<file path="config.mk">
export PLATFORM = asap7
export DESIGN_NAME = branch_target_unit_flat
export DESIGN_NICKNAME = d
export VERILOG_FILES = /design/src/rtl/branch_target_unit_if.sv /design/src/rtl/branch_target_unit.sv /design/src/flat_wrapper.sv
export SDC_FILE = /design/constraint.sdc
export NUM_CORES = 1
export LEC_CHECK = 0
export BUFFER_PORTS_ARGS = -buffer_cell BUFx2_ASAP7_75t_R
export CORE_UTILIZATION = 50
export CORNER = TC
export DETAILED_ROUTE_END_ITERATION = 12
export PLACE_DENSITY_LB_ADDON = 0.15
export SLEW_MARGIN = 25
export SYNTH_ARGS = -nofsm -noshare
export SYNTH_HDL_FRONTEND = slang
export SYNTH_SLANG_ARGS = --single-unit
export TNS_END_PERCENT = 50
</file>
<file path="constraint.sdc">
# times in ps, capacitances in fF
create_clock -name clk -period 360 [get_ports clk]
set_clock_uncertainty 10 [all_clocks]
set_input_delay 18 -clock clk [delete_from_list [all_inputs] [get_ports clk]]
set_output_delay 18 -clock clk [all_outputs]
set_load 1 [all_outputs]
</file>
<file path="src/rtl/branch_target_unit_if.sv">
// Branch request channel: valid/ready handshake carrying the branch operands.
// The requester drives the master side, the branch unit is the slave.
interface branch_target_unit_if #(
  parameter int WIDTH  = 32,
  parameter int TYPE_W = 3
);
  logic              in_valid;
  logic              in_ready;
  logic [WIDTH-1:0]  pc_plus4;
  logic [WIDTH-1:0]  offset;
  logic [TYPE_W-1:0] br_type;
  logic [WIDTH-1:0]  rs_val;
  logic [WIDTH-1:0]  rt_val;

  modport master (
    output in_valid,
    output pc_plus4,
    output offset,
    output br_type,
    output rs_val,
    output rt_val,
    input  in_ready
  );

  modport slave (
    input  in_valid,
    input  pc_plus4,
    input  offset,
    input  br_type,
    input  rs_val,
    input  rt_val,
    output in_ready
  );
endinterface

</file>
<file path="src/rtl/branch_target_unit.sv">
// MIPS branch target adder and condition evaluator with a one-cycle redirect.
// Define BRANCH_STATS_EN to add the taken_cnt/resolved_cnt counters.
module branch_target_unit #(
  parameter int WIDTH  = 32,
  parameter int TYPE_W = 3
) (
  input  logic               clk,
  input  logic               reset,
  branch_target_unit_if.slave req,
  input  logic               flush,
  output logic               redirect,
  output logic [WIDTH-1:0]   target,
  output logic               resolved,
  output logic               taken
`ifdef BRANCH_STATS_EN
  ,
  output logic [31:0]        taken_cnt,
  output logic [31:0]        resolved_cnt
`endif
);

  typedef enum logic [1:0] {
    IDLE,
    CALC,
    RESOLVE
  } state_t;

  typedef struct packed {
    logic [WIDTH-1:0]  pc;
    logic [WIDTH-1:0]  off;
    logic [TYPE_W-1:0] typ;
    logic [WIDTH-1:0]  rs;
    logic [WIDTH-1:0]  rt;
  } s1_t;

  localparam logic [TYPE_W-1:0] T_BEQ  = TYPE_W'(0);
  localparam logic [TYPE_W-1:0] T_BNE  = TYPE_W'(1);
  localparam logic [TYPE_W-1:0] T_BLEZ = TYPE_W'(2);
  localparam logic [TYPE_W-1:0] T_BGTZ = TYPE_W'(3);
  localparam logic [TYPE_W-1:0] T_BLTZ = TYPE_W'(4);
  localparam logic [TYPE_W-1:0] T_BGEZ = TYPE_W'(5);

  state_t           state;
  s1_t              s1;
  logic [WIDTH-1:0] sum_q;
  logic             cond_q;
  logic             ready_q;

  logic [WIDTH-1:0] sum;
  logic             cond;
  logic             rs_neg;
  logic             rs_zero;
  logic             rs_eq_rt;

  assign req.in_ready = ready_q;

  // Carry out of the adder is dropped: targets wrap modulo 2^WIDTH.
  assign sum      = s1.pc + s1.off;
  assign rs_neg   = s1.rs[WIDTH-1];
  assign rs_zero  = (s1.rs == '0);
  assign rs_eq_rt = (s1.rs == s1.rt);

  always_comb begin
    cond = 1'b0;
    unique case (s1.typ)
      T_BEQ:   cond = rs_eq_rt;
      T_BNE:   cond = !rs_eq_rt;
      T_BLEZ:  cond = rs_neg || rs_zero;
      T_BGTZ:  cond = !rs_neg && !rs_zero;
      T_BLTZ:  cond = rs_neg;
      T_BGEZ:  cond = !rs_neg;
      default: cond = 1'b0;
    endcase
  end

  always_ff @(posedge clk) begin
    if (reset) begin
      state    <= IDLE;
      ready_q  <= 1'b1;
      s1       <= '0;
      sum_q    <= '0;
      cond_q   <= 1'b0;
      redirect <= 1'b0;
      resolved <= 1'b0;
      taken    <= 1'b0;
      target   <= '0;
`ifdef BRANCH_STATS_EN
      taken_cnt    <= '0;
      resolved_cnt <= '0;
`endif
    end else begin
      redirect <= 1'b0;
      resolved <= 1'b0;
      taken    <= 1'b0;
      unique case (state)
        IDLE: begin
          if (!flush && req.in_valid) begin
            s1.pc   <= req.pc_plus4;
            s1.off  <= req.offset;
            s1.typ  <= req.br_type;
            s1.rs   <= req.rs_val;
            s1.rt   <= req.rt_val;
            state   <= CALC;
            ready_q <= 1'b0;
          end
        end
        CALC: begin
          if (flush) begin
            state   <= IDLE;
            ready_q <= 1'b1;
          end else begin
            sum_q  <= sum;
            cond_q <= cond;
            state  <= RESOLVE;
          end
        end
        RESOLVE: begin
          state   <= IDLE;
          ready_q <= 1'b1;
          // A flush here kills the pulse before it reaches fetch.
          if (!flush) begin
            resolved <= 1'b1;
            taken    <= cond_q;
            if (cond_q) begin
              redirect <= 1'b1;
              target   <= sum_q;
            end
`ifdef BRANCH_STATS_EN
            resolved_cnt <= resolved_cnt + 32'd1;
            if (cond_q) taken_cnt <= taken_cnt + 32'd1;
`endif
          end
        end
        default: begin
          state   <= IDLE;
          ready_q <= 1'b1;
        end
      endcase
    end
  end

endmodule

</file>
<file path="src/flat_wrapper.sv">
// flat-port wrapper written by rule: the top's interface ports become plain ports
module branch_target_unit_flat 
#(
  parameter int WIDTH  = 32,
  parameter int TYPE_W = 3
)
  (clk, reset, flush, redirect, target, resolved, taken, req_in_valid, req_pc_plus4, req_offset, req_br_type, req_rs_val, req_rt_val, req_in_ready);
  branch_target_unit_if #(.WIDTH(WIDTH), .TYPE_W(TYPE_W)) req_i ();
  input  logic clk;
  input  logic reset;
  input  logic flush;
  output logic redirect;
  output logic [WIDTH-1:0] target;
  output logic resolved;
  output logic taken;
  input wire logic [$bits(req_i.in_valid)-1:0] req_in_valid;
  input wire logic [$bits(req_i.pc_plus4)-1:0] req_pc_plus4;
  input wire logic [$bits(req_i.offset)-1:0] req_offset;
  input wire logic [$bits(req_i.br_type)-1:0] req_br_type;
  input wire logic [$bits(req_i.rs_val)-1:0] req_rs_val;
  input wire logic [$bits(req_i.rt_val)-1:0] req_rt_val;
  output wire logic [$bits(req_i.in_ready)-1:0] req_in_ready;
  assign req_i.in_valid = req_in_valid;
  assign req_i.pc_plus4 = req_pc_plus4;
  assign req_i.offset = req_offset;
  assign req_i.br_type = req_br_type;
  assign req_i.rs_val = req_rs_val;
  assign req_i.rt_val = req_rt_val;
  assign req_in_ready = req_i.in_ready;
  branch_target_unit #(.WIDTH(WIDTH), .TYPE_W(TYPE_W)) u_core (.clk(clk), .reset(reset), .req(req_i), .flush(flush), .redirect(redirect), .target(target), .resolved(resolved), .taken(taken));
endmodule
</file>
[Word level (Yosys, flattened, before mapping)]
Cells that the tools add are included.
Storage, ports and cells
  word-level logic and storage cells: 51
  bits of input ports: 135
  output and inout port bits: 36
  register bits after elaboration: 202
Cells by class
  add/subtract/negate cells: 1
  bitwise logic cells: 2
  eq/ne operators: 10
  reduce and logical (&&, ||, !) cells: 16
  multiplexer cells: 9
Operator list (count)
  adder 32 bit: 1
  equality test 32 bit: 1
  zero test 32 bit: 1
  equality test 3 x 2 -> 1 bit, second input constant: 2
  equality test 3 bit, second input constant: 2
  one-hot mux 1 bit (6 select lines): 1
  AND reduction 2 bit: 3
  zero test 1 bit: 4
  2-to-1 mux 1 bit: 4
  2-to-1 mux 2 bit: 2
  one-hot mux 2 bit (2 select lines): 1
  equality test 3 x 1 -> 1 bit, second input constant: 1
  zero test 3 bit: 1
  AND reduction 3 bit: 1
  OR reduction 3 bit: 1
  equality test 2 x 1 -> 1 bit, second input constant: 1
  equality test 2 bit, second input constant: 1
  logical AND 1 bit: 2
  zero test 2 bit: 1
  inequality test 2 x 1 -> 1 bit, second input constant: 1
  inequality test 2 bit, second input constant: 1
  inverter 1 bit: 2
  one-hot mux 1 bit (2 select lines): 1
  OR reduction 2 bit: 1
  logical OR 1 bit: 1

[Longest topological paths before layout]
Gate-level depths: netlist of run 1.
  word-level depth: 4
  mapped depth: 9
  gate-level depth less buffers: 9

[Worst setup path after synthesis of run 1]
Ideal clock, no wire load.
  path type: register to register
  start: register u_core.s1[67] (netlist name)
  end: register u_core.sum_q[26]
  period minus slack after synthesis: 363.0 ps
  data arrival time: 347.5 ps
  cell stages (with the launch flop): 10
  setup slack: -3.0 ps
  library setup time: 5.5 ps
  data required time: 344.5 ps
  path buffers: 0
  cell sequence: DFFHQNx1 > NOR2x1 > FAx1 > MAJx2 > OA221x2 > OR4x1 > OA211x2 > OA21x2 > OA211x2 > AO211x2
On the way
  word-level cells in the longest chain between the ends: 1
Ends and longest elaborated chain
  from (decl): line branch_target_unit.sv:44  | s1_t s1;
  adder 32 bit: line branch_target_unit.sv:58  | assign sum = s1.pc + s1.off;
  to (signal assigned): line branch_target_unit.sv:112  | sum_q <= sum;
  to (decl): line branch_target_unit.sv:45  | logic [WIDTH-1:0] sum_q;
Every way passes these cells.
A chain may end at the register's enable or synchronous reset.

[Final worst setup path of run 1]
  start: register u_core.s1[99] (netlist name)
  end: register u_core.sum_q[26]
The elaborated chain is that of the path after synthesis.

==> results of run 1 <==
-- critical path: stages, from the launching register on --
cell,delay [ps]
DFFHQNx1_ASAP7_75t_R,57
NOR2x1_ASAP7_75t_R,22
FAx1_ASAP7_75t_R,27
MAJx2_ASAP7_75t_R,38
OA221x2_ASAP7_75t_R,36
OR4x1_ASAP7_75t_R,32
OA211x2_ASAP7_75t_R,43
OA21x2_ASAP7_75t_R,33
OA211x2_ASAP7_75t_R,34
AO211x2_ASAP7_75t_R,23
-- repair_timing --
item,CTS,global route
cloned,0,0
setup endpoints to repair,1,6
hold endpoints to repair,150,147
gates resized for setup,1,1
hold buffers,301,232
pin swaps,8,4
-- sequential cells by signal, summed over array words and instances (netlist names), 2 cells and up --
name,cells
u_core.s1,130
u_core.state,2
u_core.sum_q,32
u_core.target,32
-- Yosys cell counts (all sizes together) --
master  number  area [um2]
DFFHQN     201        58.6
NAND2      195        17.1
OA211      191        22.3
INV         99        4.34
BUF         82        6.37
XOR2        57        9.14
AO21        31        2.71
XNOR2       30        4.87
OR2         29        2.54
AND2        28        2.51
OA21        26        2.65
AND3        20        1.75
OR3         20        1.75
AND4        19        1.94
OAI21       17        1.98
MAJ         16        2.10
NOR2        16        1.40
OR4         15        1.56
AOI21       13        1.52
AO221        9        1.31
AOI211       7        1.22
NAND3        6       0.962
OA31         6        1.31
AO211        5        1.17
OAI22        5       0.729
AND5         4       0.467
NOR3         4       0.642
OA22         4       0.583
OR5          3       0.350
AOI22        2       0.292
OA221        2       0.467
AO22         1       0.131
AO31         1       0.233
AO32         1       0.117
AOI221       1       0.204
FA           1       0.204
OA222        1       0.175
-- kinds of logic (layout without fill, tap and decap cells) --
| logic type | after synthesis | after routing | synth area share [%] |
|---|---|---|---|
| AND/OR/NAND/NOR | 359 | 359 | 20.9 |
| AO/OA/AOI/OAI | 323 | 323 | 24.8 |
| flip-flops | 201 | 201 | 37.2 |
| buffers and inverters | 181 | 911 | 6.80 |
| XOR/XNOR | 87 | 87 | 8.89 |
| adder cells (fa/ha/maj) | 17 | 17 | 1.46 |
-- metrics by stage --
step                hold slack, ps  utilization (%)
CTS                          -60.4             65.0
floorplan                     20.5                -
global placement              43.6             55.9
detailed placement            43.8             55.9
global route                  3.28             70.5
finish                        6.09             70.5
-- power groups by stage --
stage                     Sequential (mW)  Clock (mW)  Combinational (mW)
after floorplan                     0.760           0               0.233
after global placement              0.762           0               0.292
after detailed placement            0.763           0               0.293
after CTS                           0.742       0.571               0.353
after global routing                0.745       0.597               0.422
final                               0.744       0.575               0.408
-- final timing paths --
kind	cells after the start	startpoint	end	slack, ps
hold reg to reg	2	u_core.sum_q[21]$_SDFFE_PP0P_	u_core.sum_q[21]$_SDFFE_PP0P_	57
setup reg to reg	9	u_core.s1[99]$_SDFFE_PP0P_	u_core.sum_q[26]$_SDFFE_PP0P_	-4
setup / recovery	9	u_core.s1[99]$_SDFFE_PP0P_	u_core.sum_q[26]$_SDFFE_PP0P_	-4
hold / removal	7	flush	u_core.resolved$_SDFF_PP0_	6
-- per-layer routing --
layer / vias up / track usage, % / wire [um]
M1: 5486 / - / -
M2: 7506 / 27.4 / 1590
M3: 843 / 20.6 / 2040
M4: 145 / 2.91 / 414
M5: 0 / 2.34 / 140
M6: 0 / 0 / 0
M7: - / 0 / 0
-- layout make-up --
class	count	area, um2	area share, %
timing repair buffer	768	57.5	26.2
inverter	99	4.37	2.00
tap	130	3.79	1.73
multi-input combinational	786	88.3	40.3
sequential	201	58.6	26.8
clock buffer	42	6.31	2.88
clock inverter	2	0.175	0.0799
==> flow_results.org, run 1 <==
** Floorplan
- The floorplan step set the die width to 19.8 um.
- The initial utilization of the core area, before any placement, comes to 50.7%.
- Die outline height :: 19.8 um
- IO Count :: 171
- The region available for standard cell placement spans 311 um2.
- Die area :: 390 um2
- Rows :: 65

** Pwr
- Leakage :: 207 nW
- In this run the power spent charging and discharging nets is 0.457 mW.
- Cell internal pwr :: 1.27 mW
- Sequential cells account for 43.1% of the total power.
- VDD IR-drop max :: 2.66 mV
- Final total power :: 1.73 mW
- Of the total power, the share spent switching nets is 26.4%.
- Power density over the cells :: 7880 mW/mm2
- The clock network is responsible for 33.3% of the overall power.
- Per report_power, the combinational group accounts for 23.6% of the total.

** Routing
- Final routed wire length divided by cell count :: 2.06 um
- Detailed-route wire length :: 4.18 mm
- Using the TritonRoute via totals, the vias-per-cell ratio works out to 6.89.
- Across all layers, the routed design uses 14.0k vias.
- For this run, design rule violations remaining after detail routing come to 0.
- Router iterations before antenna repair :: 4
- In this run the remaining antenna-violating nets after routing total 0.
- DR iter-0 viols :: 345

** Placement
- Placer's final routability congestion estimate :: 0.580
- Port buffering added 170 buffers.
- In this run, placement finished with an instance count of 1451.
- Sum of net half-perimeters after detailed placement :: 2.46 mm
- The placed instances occupy a cell area of 174 um2.
- Prior to clock tree synthesis, the placed netlist has a worst setup slack of -3.83 ps.

** Critical path
- STA classifies the critical path endpoint as a flop.
- The worst setup path is launched from a flop.
- Along the worst path, the maximum fanout reaches 4.
- Arrival time at the worst endpoint :: 445 ps
- The critical path is of the flop to flop type.
- Critical Path RT :: 441 ps

** Job
- Max cap viols :: 0

** Clock network
- Clock latency on the worst-skew pair, taken at its later pin, is 99 ps.
- TritonCTS built the clock tree.
- Post-CTS Setup Inserts :: 0
- Clock-pin slew was measured on the worst setup and hold paths at 16 ps.
- Buffers inserted during clock tree synthesis total 25.
- CTS built an H-tree with a depth of 1.
- Maximum buffer depth of the clock tree :: 3
- Clock root buffer master :: BUFx4_ASAP7_75t_R
- Total clock sinks :: 201

** Global routing
- Global routing used 10.9% of the available tracks.
- Maximum number of pins on one net before global-route repair :: 66
- Number of global-route vias before repair :: 11.7k
- Global-route wire length before repair :: 5.61 mm
- Remaining global-route overflow :: 0

** Final layout
- The finished cells cover 219 um2.
- For this run, the number of standard cells in the final layout without fillers is 2028.
- In the layout the commonest cells are BUFx2_ASAP7_75t_R, DFFHQNx1_ASAP7_75t_R, NAND2x1_ASAP7_75t_R.
- Final-stage net count :: 2017
- The number of antenna diodes in the final layout is 0.
- Most frequent standard cell in the layout excluding fill and tap cells :: BUFx2_ASAP7_75t_R
- From synthesis to final layout, the design area changed by 39.0%.
- Share of post-route cells with drive strength above 1 :: 63.7%
- Layout fillers :: 1405

** Timing
- Slew at the pin closest to its max-slew limit :: 147 ps
- In the finished design, the share of the clock period the worst path needs comes to 101%.
- Worst Setup Slack, final :: -4.43 ps
- # setup viols final :: 1
- For the final routed database, the setup TNS stands at -4.43 ps.
- Final count of hold timing violations :: 0
- Subtracting the final worst setup slack from the clock period gives 364 ps.
- Setup repair after global routing could not meet its margin everywhere.
- Measured against its own limit, the worst slew margin works out to 54.2%.
- Pins over their slew limit :: 0
- Based on the critical path, the design can be clocked at up to 2740 MHz.

** Synth
- Net count after synthesis :: 1304
- Counting distinct cell types in the post-synthesis netlist gives 44.
- Sequential cells were found to cover 37.2% of the synthesized design area.
- Post-Syn Instances :: 1168
- After synthesis the cells add up to 158 um2.
- For this run, the number of Yosys warnings is 1.
- Synth Area per Inst :: 0.135 um2
- After synthesis the netlist holds a flip-flop and latch count of 201.

** Status
- Failing checks :: negative setup slack
- The flow ran to the end, but the final reports show violations.

** Min path
- Hold crit path type :: primary input to flop
(Power assumes the default switching activity.)
==> run 2: changes to the inputs <==
==> constraint.sdc (replaced) <==
# times in ps, capacitances in fF
create_clock -name clk -period 440 [get_ports clk]
set_clock_uncertainty 10 [all_clocks]
set_input_delay 22 -clock clk [delete_from_list [all_inputs] [get_ports clk]]
set_output_delay 22 -clock clk [all_outputs]
set_load 1 [all_outputs]
==> flow_results.org, run 2 (synthesis gave the netlist of run 1 again) <==
** Clock network
- In this run the number of H-tree levels came out at 1.
- The number of setup buffers added after CTS is 0.
- Clock transition at the registers of the reported paths :: 16 ps
- The number of gates resized after CTS was 0.
- Clock root buffer master :: BUFx4_ASAP7_75t_R
- The clock reaches the later pin of the worst-skew pair after 99 ps.
- In this run the deepest clock path goes through 3 buffers.
- TritonCTS built the clock tree.
- For this design, the sink count on the clock tree is 201.
- Number of buffers inserted for hold repair after clock tree synthesis :: 291
- The number of clock buffers added by TritonCTS is 25.

** Global routing
- The number of global-route vias before repair came to 11.4k.
- Global-route wire length before repair :: 5.42 mm
- Maximum number of pins on one net before global-route repair :: 99
- Across every metal layer, demand over resource in global routing totals 10.5%.
- The total overflow left after global routing is 0.

** Routing
- The detail route stage leaves a number of antenna-violating nets equal to 0.
- Across all layers, the routed design uses 13.7k vias.
- Vias per Instance :: 6.92
- Wire length on M2 :: 1.58 mm
- Post-route DRC violation count :: 0
- After detailed routing, the M4 layer carries 361 um of wire.
- Router iterations before antenna repair :: 4
- DR iter-0 viols :: 353
- For this block, the routed nets add up to 4.03 mm of wire.
- Dividing the detail-routed wire length by the instance count gives 2.04 um.
- The routed design uses 1.95 mm of M3 wire.

** Job
- Across the run, the number of max-cap violations was 0.

** Critical path
- CP Max Fanout :: 4
- Worst path most repeated cell :: OA211x2_ASAP7_75t_R
- The critical path goes through NOR2x1 > FAx1 > MAJx2 > OA221x2 > OR4x1 > OA211x2 > OA21x2 > OA211x2 > AO211x2.
- Slowest stage cell, crit path :: DFFHQNx1_ASAP7_75t_R
- Arrival time at the worst endpoint :: 469 ps
- Critical Path RT :: 520 ps
- Worst r2r path cells :: 9
- The worst setup path is captured at a flop.
- Crit start category :: flop
- Worst path max stage delay :: 67 ps
- The critical path is of the flop to flop type.

** Final layout
- Largest registers in the final layout :: u_core.s1: 130 flops, u_core.sum_q: 32 flops, u_core.target: 32 flops
- The sequential cells in the finished layout cover a total of 58.6 um2.
- Area delta synth->final :: 35.8%
- Antenna diode count :: 0
- For this run, the number of standard cells in the final layout without fillers is 1975.
- Reg with most FFs :: u_core.s1
- Max FFs per register :: 130
- Most frequent cells in the layout :: BUFx2_ASAP7_75t_R, DFFHQNx1_ASAP7_75t_R, NAND2x1_ASAP7_75t_R
- The final layout contains 1968 nets.
- Layout fillers :: 1454
- Share of post-route cells with drive strength above 1 :: 62.5%
- Area used by multi-input combinational logic :: 88.3 um2
- The library cell used most frequently in the layout, excluding fill and tap cells, is BUFx2_ASAP7_75t_R.

** Placement
- Detailed placement ended at an HPWL of 2.36 mm.
- Port buffering added 170 buffers.
- At the end of routability-driven placement, the weighted congestion stood at 0.576.
- Total placed cells including tap cells :: 1402

** Timing
- # setup viols final :: 0
- Slew at the pin closest to its max-slew limit :: 193 ps
- The count of pins over their slew limit was 0.
- The routed design could run at a clock period as short as 390 ps.
- Setup repair after global routing missed its margin :: no
- Final count of hold timing violations :: 0
- The final critical path takes up 88.6% of the cycle.
- In this run the tightest slew margin relative to its limit is 39.8%.
- Setup tns final :: 0 ps
- For this run, the top clock speed supported by timing is 2570 MHz.

** Pwr
- Power density over the cells :: 6450 mW/mm2
- Leakage :: 198 nW
- Summing internal, switching and leakage power gives 1.38 mW.
- IR analysis of the VDD net gives a maximum drop of 2.40 mV.

** Floorplan
- Rows :: 65
- Die outline height :: 19.8 um
- The region available for standard cell placement spans 311 um2.
- 171 I/O pins were placed.
- Initial cell density of the core :: 50.7%
- Die area :: 390 um2
- Die W :: 19.8 um

** Min path
- Hold crit path type :: primary input to flop
- Along the worst hold path, the cell count comes to 6.

** Status
- Outcome :: finished, final reports clean
==> run 2: cell type report <==
cell class	instances	share of cell area, %
Multi-Input combinational cell	786	41.3
Sequential cell	201	27.4
Timing Repair Buffer	719	24.7
Clock buffer	39	2.83
Inverter	99	2.04
Tap cell	130	1.77
Clock inverter	1	0.0340
==> run 2: path summary, 6_finish.rpt <==
path / startpoint / endpoint / slack [ps]
worst min register to register: u_core.sum_q[21]$_SDFFE_PP0P_ / u_core.sum_q[21]$_SDFFE_PP0P_ / 57
worst max register to register: u_core.s1[99]$_SDFFE_PP0P_ / u_core.sum_q[26]$_SDFFE_PP0P_ / 50
worst max-delay path: u_core.s1[99]$_SDFFE_PP0P_ / u_core.sum_q[26]$_SDFFE_PP0P_ / 50
worst min-delay path: reset / u_core.sum_q[28]$_SDFFE_PP0P_ / 8
==> run 2: metrics by stage <==
step	hold WS (ps)	setup slack, ps	util, %	cell area, um2
final	8.14	50.2	68.9	214
after global routing	4.28	45.6	68.9	214
after CTS	-55.7	51.3	63.2	196
after detailed placement	47.8	59.9	54.4	169
after global placement	47.6	65.7	54.4	169
after floorplan	24.5	77.0	-	158
==> run 2: power breakdown <==
part,internal (mW),total [mW],switching (mW)
Combinational,0.185,0.310,0.125
Clock,0.257,0.453,0.196
Sequential,0.580,0.618,0.0383
==> run 2: metal layers <==
layer	track usage, %	up-vias	part of all wire [%]
M1	-	5385	-
M2	26.3	7367	39
M3	19.8	781	49
M4	2.70	139	9.0
M5	2.40	0	3.2
M6	0	0	0
M7	0	-	0
==> run 2: critical path: cells and delay by family (launching register included) <==
| family | cells | cell delay [ps] |
|---|---|---|
| AOI/OAI and AO/OA | 5 | 175 |
| adders and majority gates | 2 | 68 |
| DFF | 1 | 67 |
| and+or+nand+nor | 2 | 59 |
==> run 3: changes to the inputs <==
--- a/config.mk
+++ b/config.mk
@@ -6,6 +6,7 @@
 export NUM_CORES = 1
 export LEC_CHECK = 0
 export BUFFER_PORTS_ARGS = -buffer_cell BUFx2_ASAP7_75t_R
+export CAP_MARGIN = 25
 export CORE_UTILIZATION = 50
 export CORNER = TC
 export DETAILED_ROUTE_END_ITERATION = 12
==> constraint.sdc (replaced) <==
# times in ps, capacitances in fF
create_clock -name clk -period 440 [get_ports clk]
set_clock_uncertainty 10 [all_clocks]
set_input_delay 88 -clock clk [delete_from_list [all_inputs] [get_ports clk]]
set_output_delay 88 -clock clk [all_outputs]
set_load 1 [all_outputs]
==> flow_results.org, run 3 (synthesis gave the netlist of run 1 again) <==
** Timing
- Derived from the worst setup path, the maximum achievable clock frequency is 2600 MHz.
- The worst pin sits at a relative slew slack of 31.2%.
- Tmin final :: 384 ps
- In the final timing run, aggregate negative setup slack is 0 ps.
- Final count of hold timing violations :: 0
- Hold is met by 10.6 ps.
- The worst path uses 87.3% of the clock period.
- Slew at the pin closest to its max-slew limit :: 220 ps
- Setup slack closes at 56.0 ps.
- Setup repair after global routing left no endpoint under its margin.
- The count of pins over their slew limit is 0.
- # setup viols final :: 0

** Routing
- Number of vias in the routed layout :: 10.8k
- Vias per Instance :: 7.49
- Once detail routing completed, the nets flagged for antenna violations numbered 0.
- After detailed routing, the total wire length is 3.14 mm.
- Final routed wire length divided by cell count :: 2.17 um
- Post-route DRC violation count :: 0
- In this run, the number of DRC markers left after iteration 0 of detailed routing was 352.
- Router iterations before antenna repair :: 6

** Placement
- Total placed cells including tap cells :: 1403
- Worst Setup Slack post-DPL :: 61.8 ps
- Detailed placement ended at an HPWL of 2.36 mm.
- Placer's final routability congestion estimate :: 0.570
- The placed instances occupy a cell area of 169 um2.
- Buffers placed on the I/O ports in this run total 170.

** Floorplan
- Pin placement for this block handled 171 I/O pins.
- From bottom edge to top edge, the die measures 19.8 um.
- Die W :: 19.8 um
- Floorplan core area :: 311 um2
- Once the floorplan was initialized, standard cells occupied 50.7% of the core.
- In this run the core area contains 65 standard-cell rows.
- Die area :: 390 um2

** Final layout
- Summing all non-filler instances in the final layout gives an area of 176 um2.
- Number of standard cells in the layout, taps in and fillers out :: 1447
- After the last flow step, the layout net total stands at 1436.
- The largest registers in the layout are u_core.s1: 130 flops, u_core.sum_q: 32 flops, u_core.target: 32 flops.
- The number of antenna diodes in the final layout is 0.
- Layout fillers :: 1691
- Relative to the synthesized area, the layout overhead comes to 11.3%.
- The register with the most flip-flops in the layout has 130 of them.
- The post-route netlist has 47.5% of its cells at a drive strength greater than 1.
- Reg with most FFs :: u_core.s1
- Util after Layout :: 56.5%
- The library cell used most frequently in the layout, excluding fill and tap cells, is DFFHQNx1_ASAP7_75t_R.
- Leaving out fill and tap cells, the most frequent cells in the layout are DFFHQNx1_ASAP7_75t_R, NAND2x1_ASAP7_75t_R, OA211x2_ASAP7_75t_R.

** Global routing
- Global-route usage over all layers :: 9.63%
- Global-route wire length before repair :: 4.93 mm
- Maximum number of pins on one net before global-route repair :: 100
- Summed over all layers, the global routing overflow is 0.
- Number of global-route vias before repair :: 9789

** Clock network
- CTS built an H-tree with a depth of 1.
- Insertion delay to the later sink of the worst-skew pair :: 98 ps
- The clock net in this run drives a total of 201 sinks.
- Post-CTS Setup Inserts :: 0
- The longest clock path from root to sink contains 3 buffers.
- Clock root buffer master :: BUFx4_ASAP7_75t_R
- TritonCTS built the clock tree.
- Hold repair after CTS inserted 0 buffers.
- Number of clock buffers inserted by TritonCTS :: 25
- After clock tree synthesis, the clock-pin slew on the worst setup and hold paths is 15 ps.
- Number of gates given a new drive strength after cts :: 0

** Critical path
- Data arrives at the worst endpoint at 464 ps.
- Classification of the worst setup path :: flop to flop
- Of all nets on the critical path, the largest fanout is 4.
- Worst Setup SP :: u_core.s1[67]$_SDFFE_PP0P_
- STA classifies the critical path startpoint as a flop.
- Critical Path RT :: 520 ps
- The worst register-to-register path begins at u_core.s1[67]$_SDFFE_PP0P_.
- Kind of end point of the critical path :: flop

** Min path
- Hold crit path type :: primary input to flop
- Source of the worst hold timing path :: flush

** Status
- Outcome :: finished, final reports clean

** Pwr
- VDD IR-drop max :: 2.52 mV
- Summed over all cells, the static leakage comes to 158 nW.
- Dividing total power by cell area gives a power density of 7270 mW/mm2.
- Final total power :: 1.28 mW

** Job
- Across the run, the number of max-cap violations was 0.
## run 3: cell type report
class	instances	area, um2	area share (%)
clock buffers	42	5.96	3.40
repair buffers	187	14.3	8.17
multi-input cells	786	88.3	50.3
flip-flops and latches	201	58.6	33.4
clock inverters	2	0.146	0.0831
well taps	130	3.79	2.16
inverters	99	4.36	2.48
## run 3: worst paths after layout
| path | endpoint | cells after the start | slack [ps] |
|---|---|---|---|
| worst max-delay path | u_core.sum_q[26]$_SDFFE_PP0P_ | 9 | 56 |
| worst min-delay path | u_core.resolved$_SDFF_PP0_ | 3 | 11 |
| worst max register to register | u_core.sum_q[26]$_SDFFE_PP0P_ | 9 | 56 |
| worst min register to register | u_core.sum_q[13]$_SDFFE_PP0P_ | 2 | 58 |
## run 3: worst max-delay path: stages (launching register included)
cell	delay (ps)
DFFHQNx1_ASAP7_75t_R	66
NOR2x1_ASAP7_75t_R	22
FAx1_ASAP7_75t_R	28
MAJx2_ASAP7_75t_R	38
OA221x2_ASAP7_75t_R	37
OR4x1_ASAP7_75t_R	37
OA211x2_ASAP7_75t_R	45
OA21x2_ASAP7_75t_R	35
OA211x2_ASAP7_75t_R	34
AO211x2_ASAP7_75t_R	24
## run 3: layer usage
layer	wire, um	track usage (%)
M2	1420	25.9
M3	1310	16.5
M4	292	2.75
M5	117	2.32
M6	0	0
M7	0	0
## run 3: power by group
group          switching (mW)  internal [mW]  total [mW]
Sequential             0.0365          0.580       0.616
Combinational          0.0967          0.122       0.219
Clock                   0.193          0.249       0.442
Total                   0.326          0.951        1.28
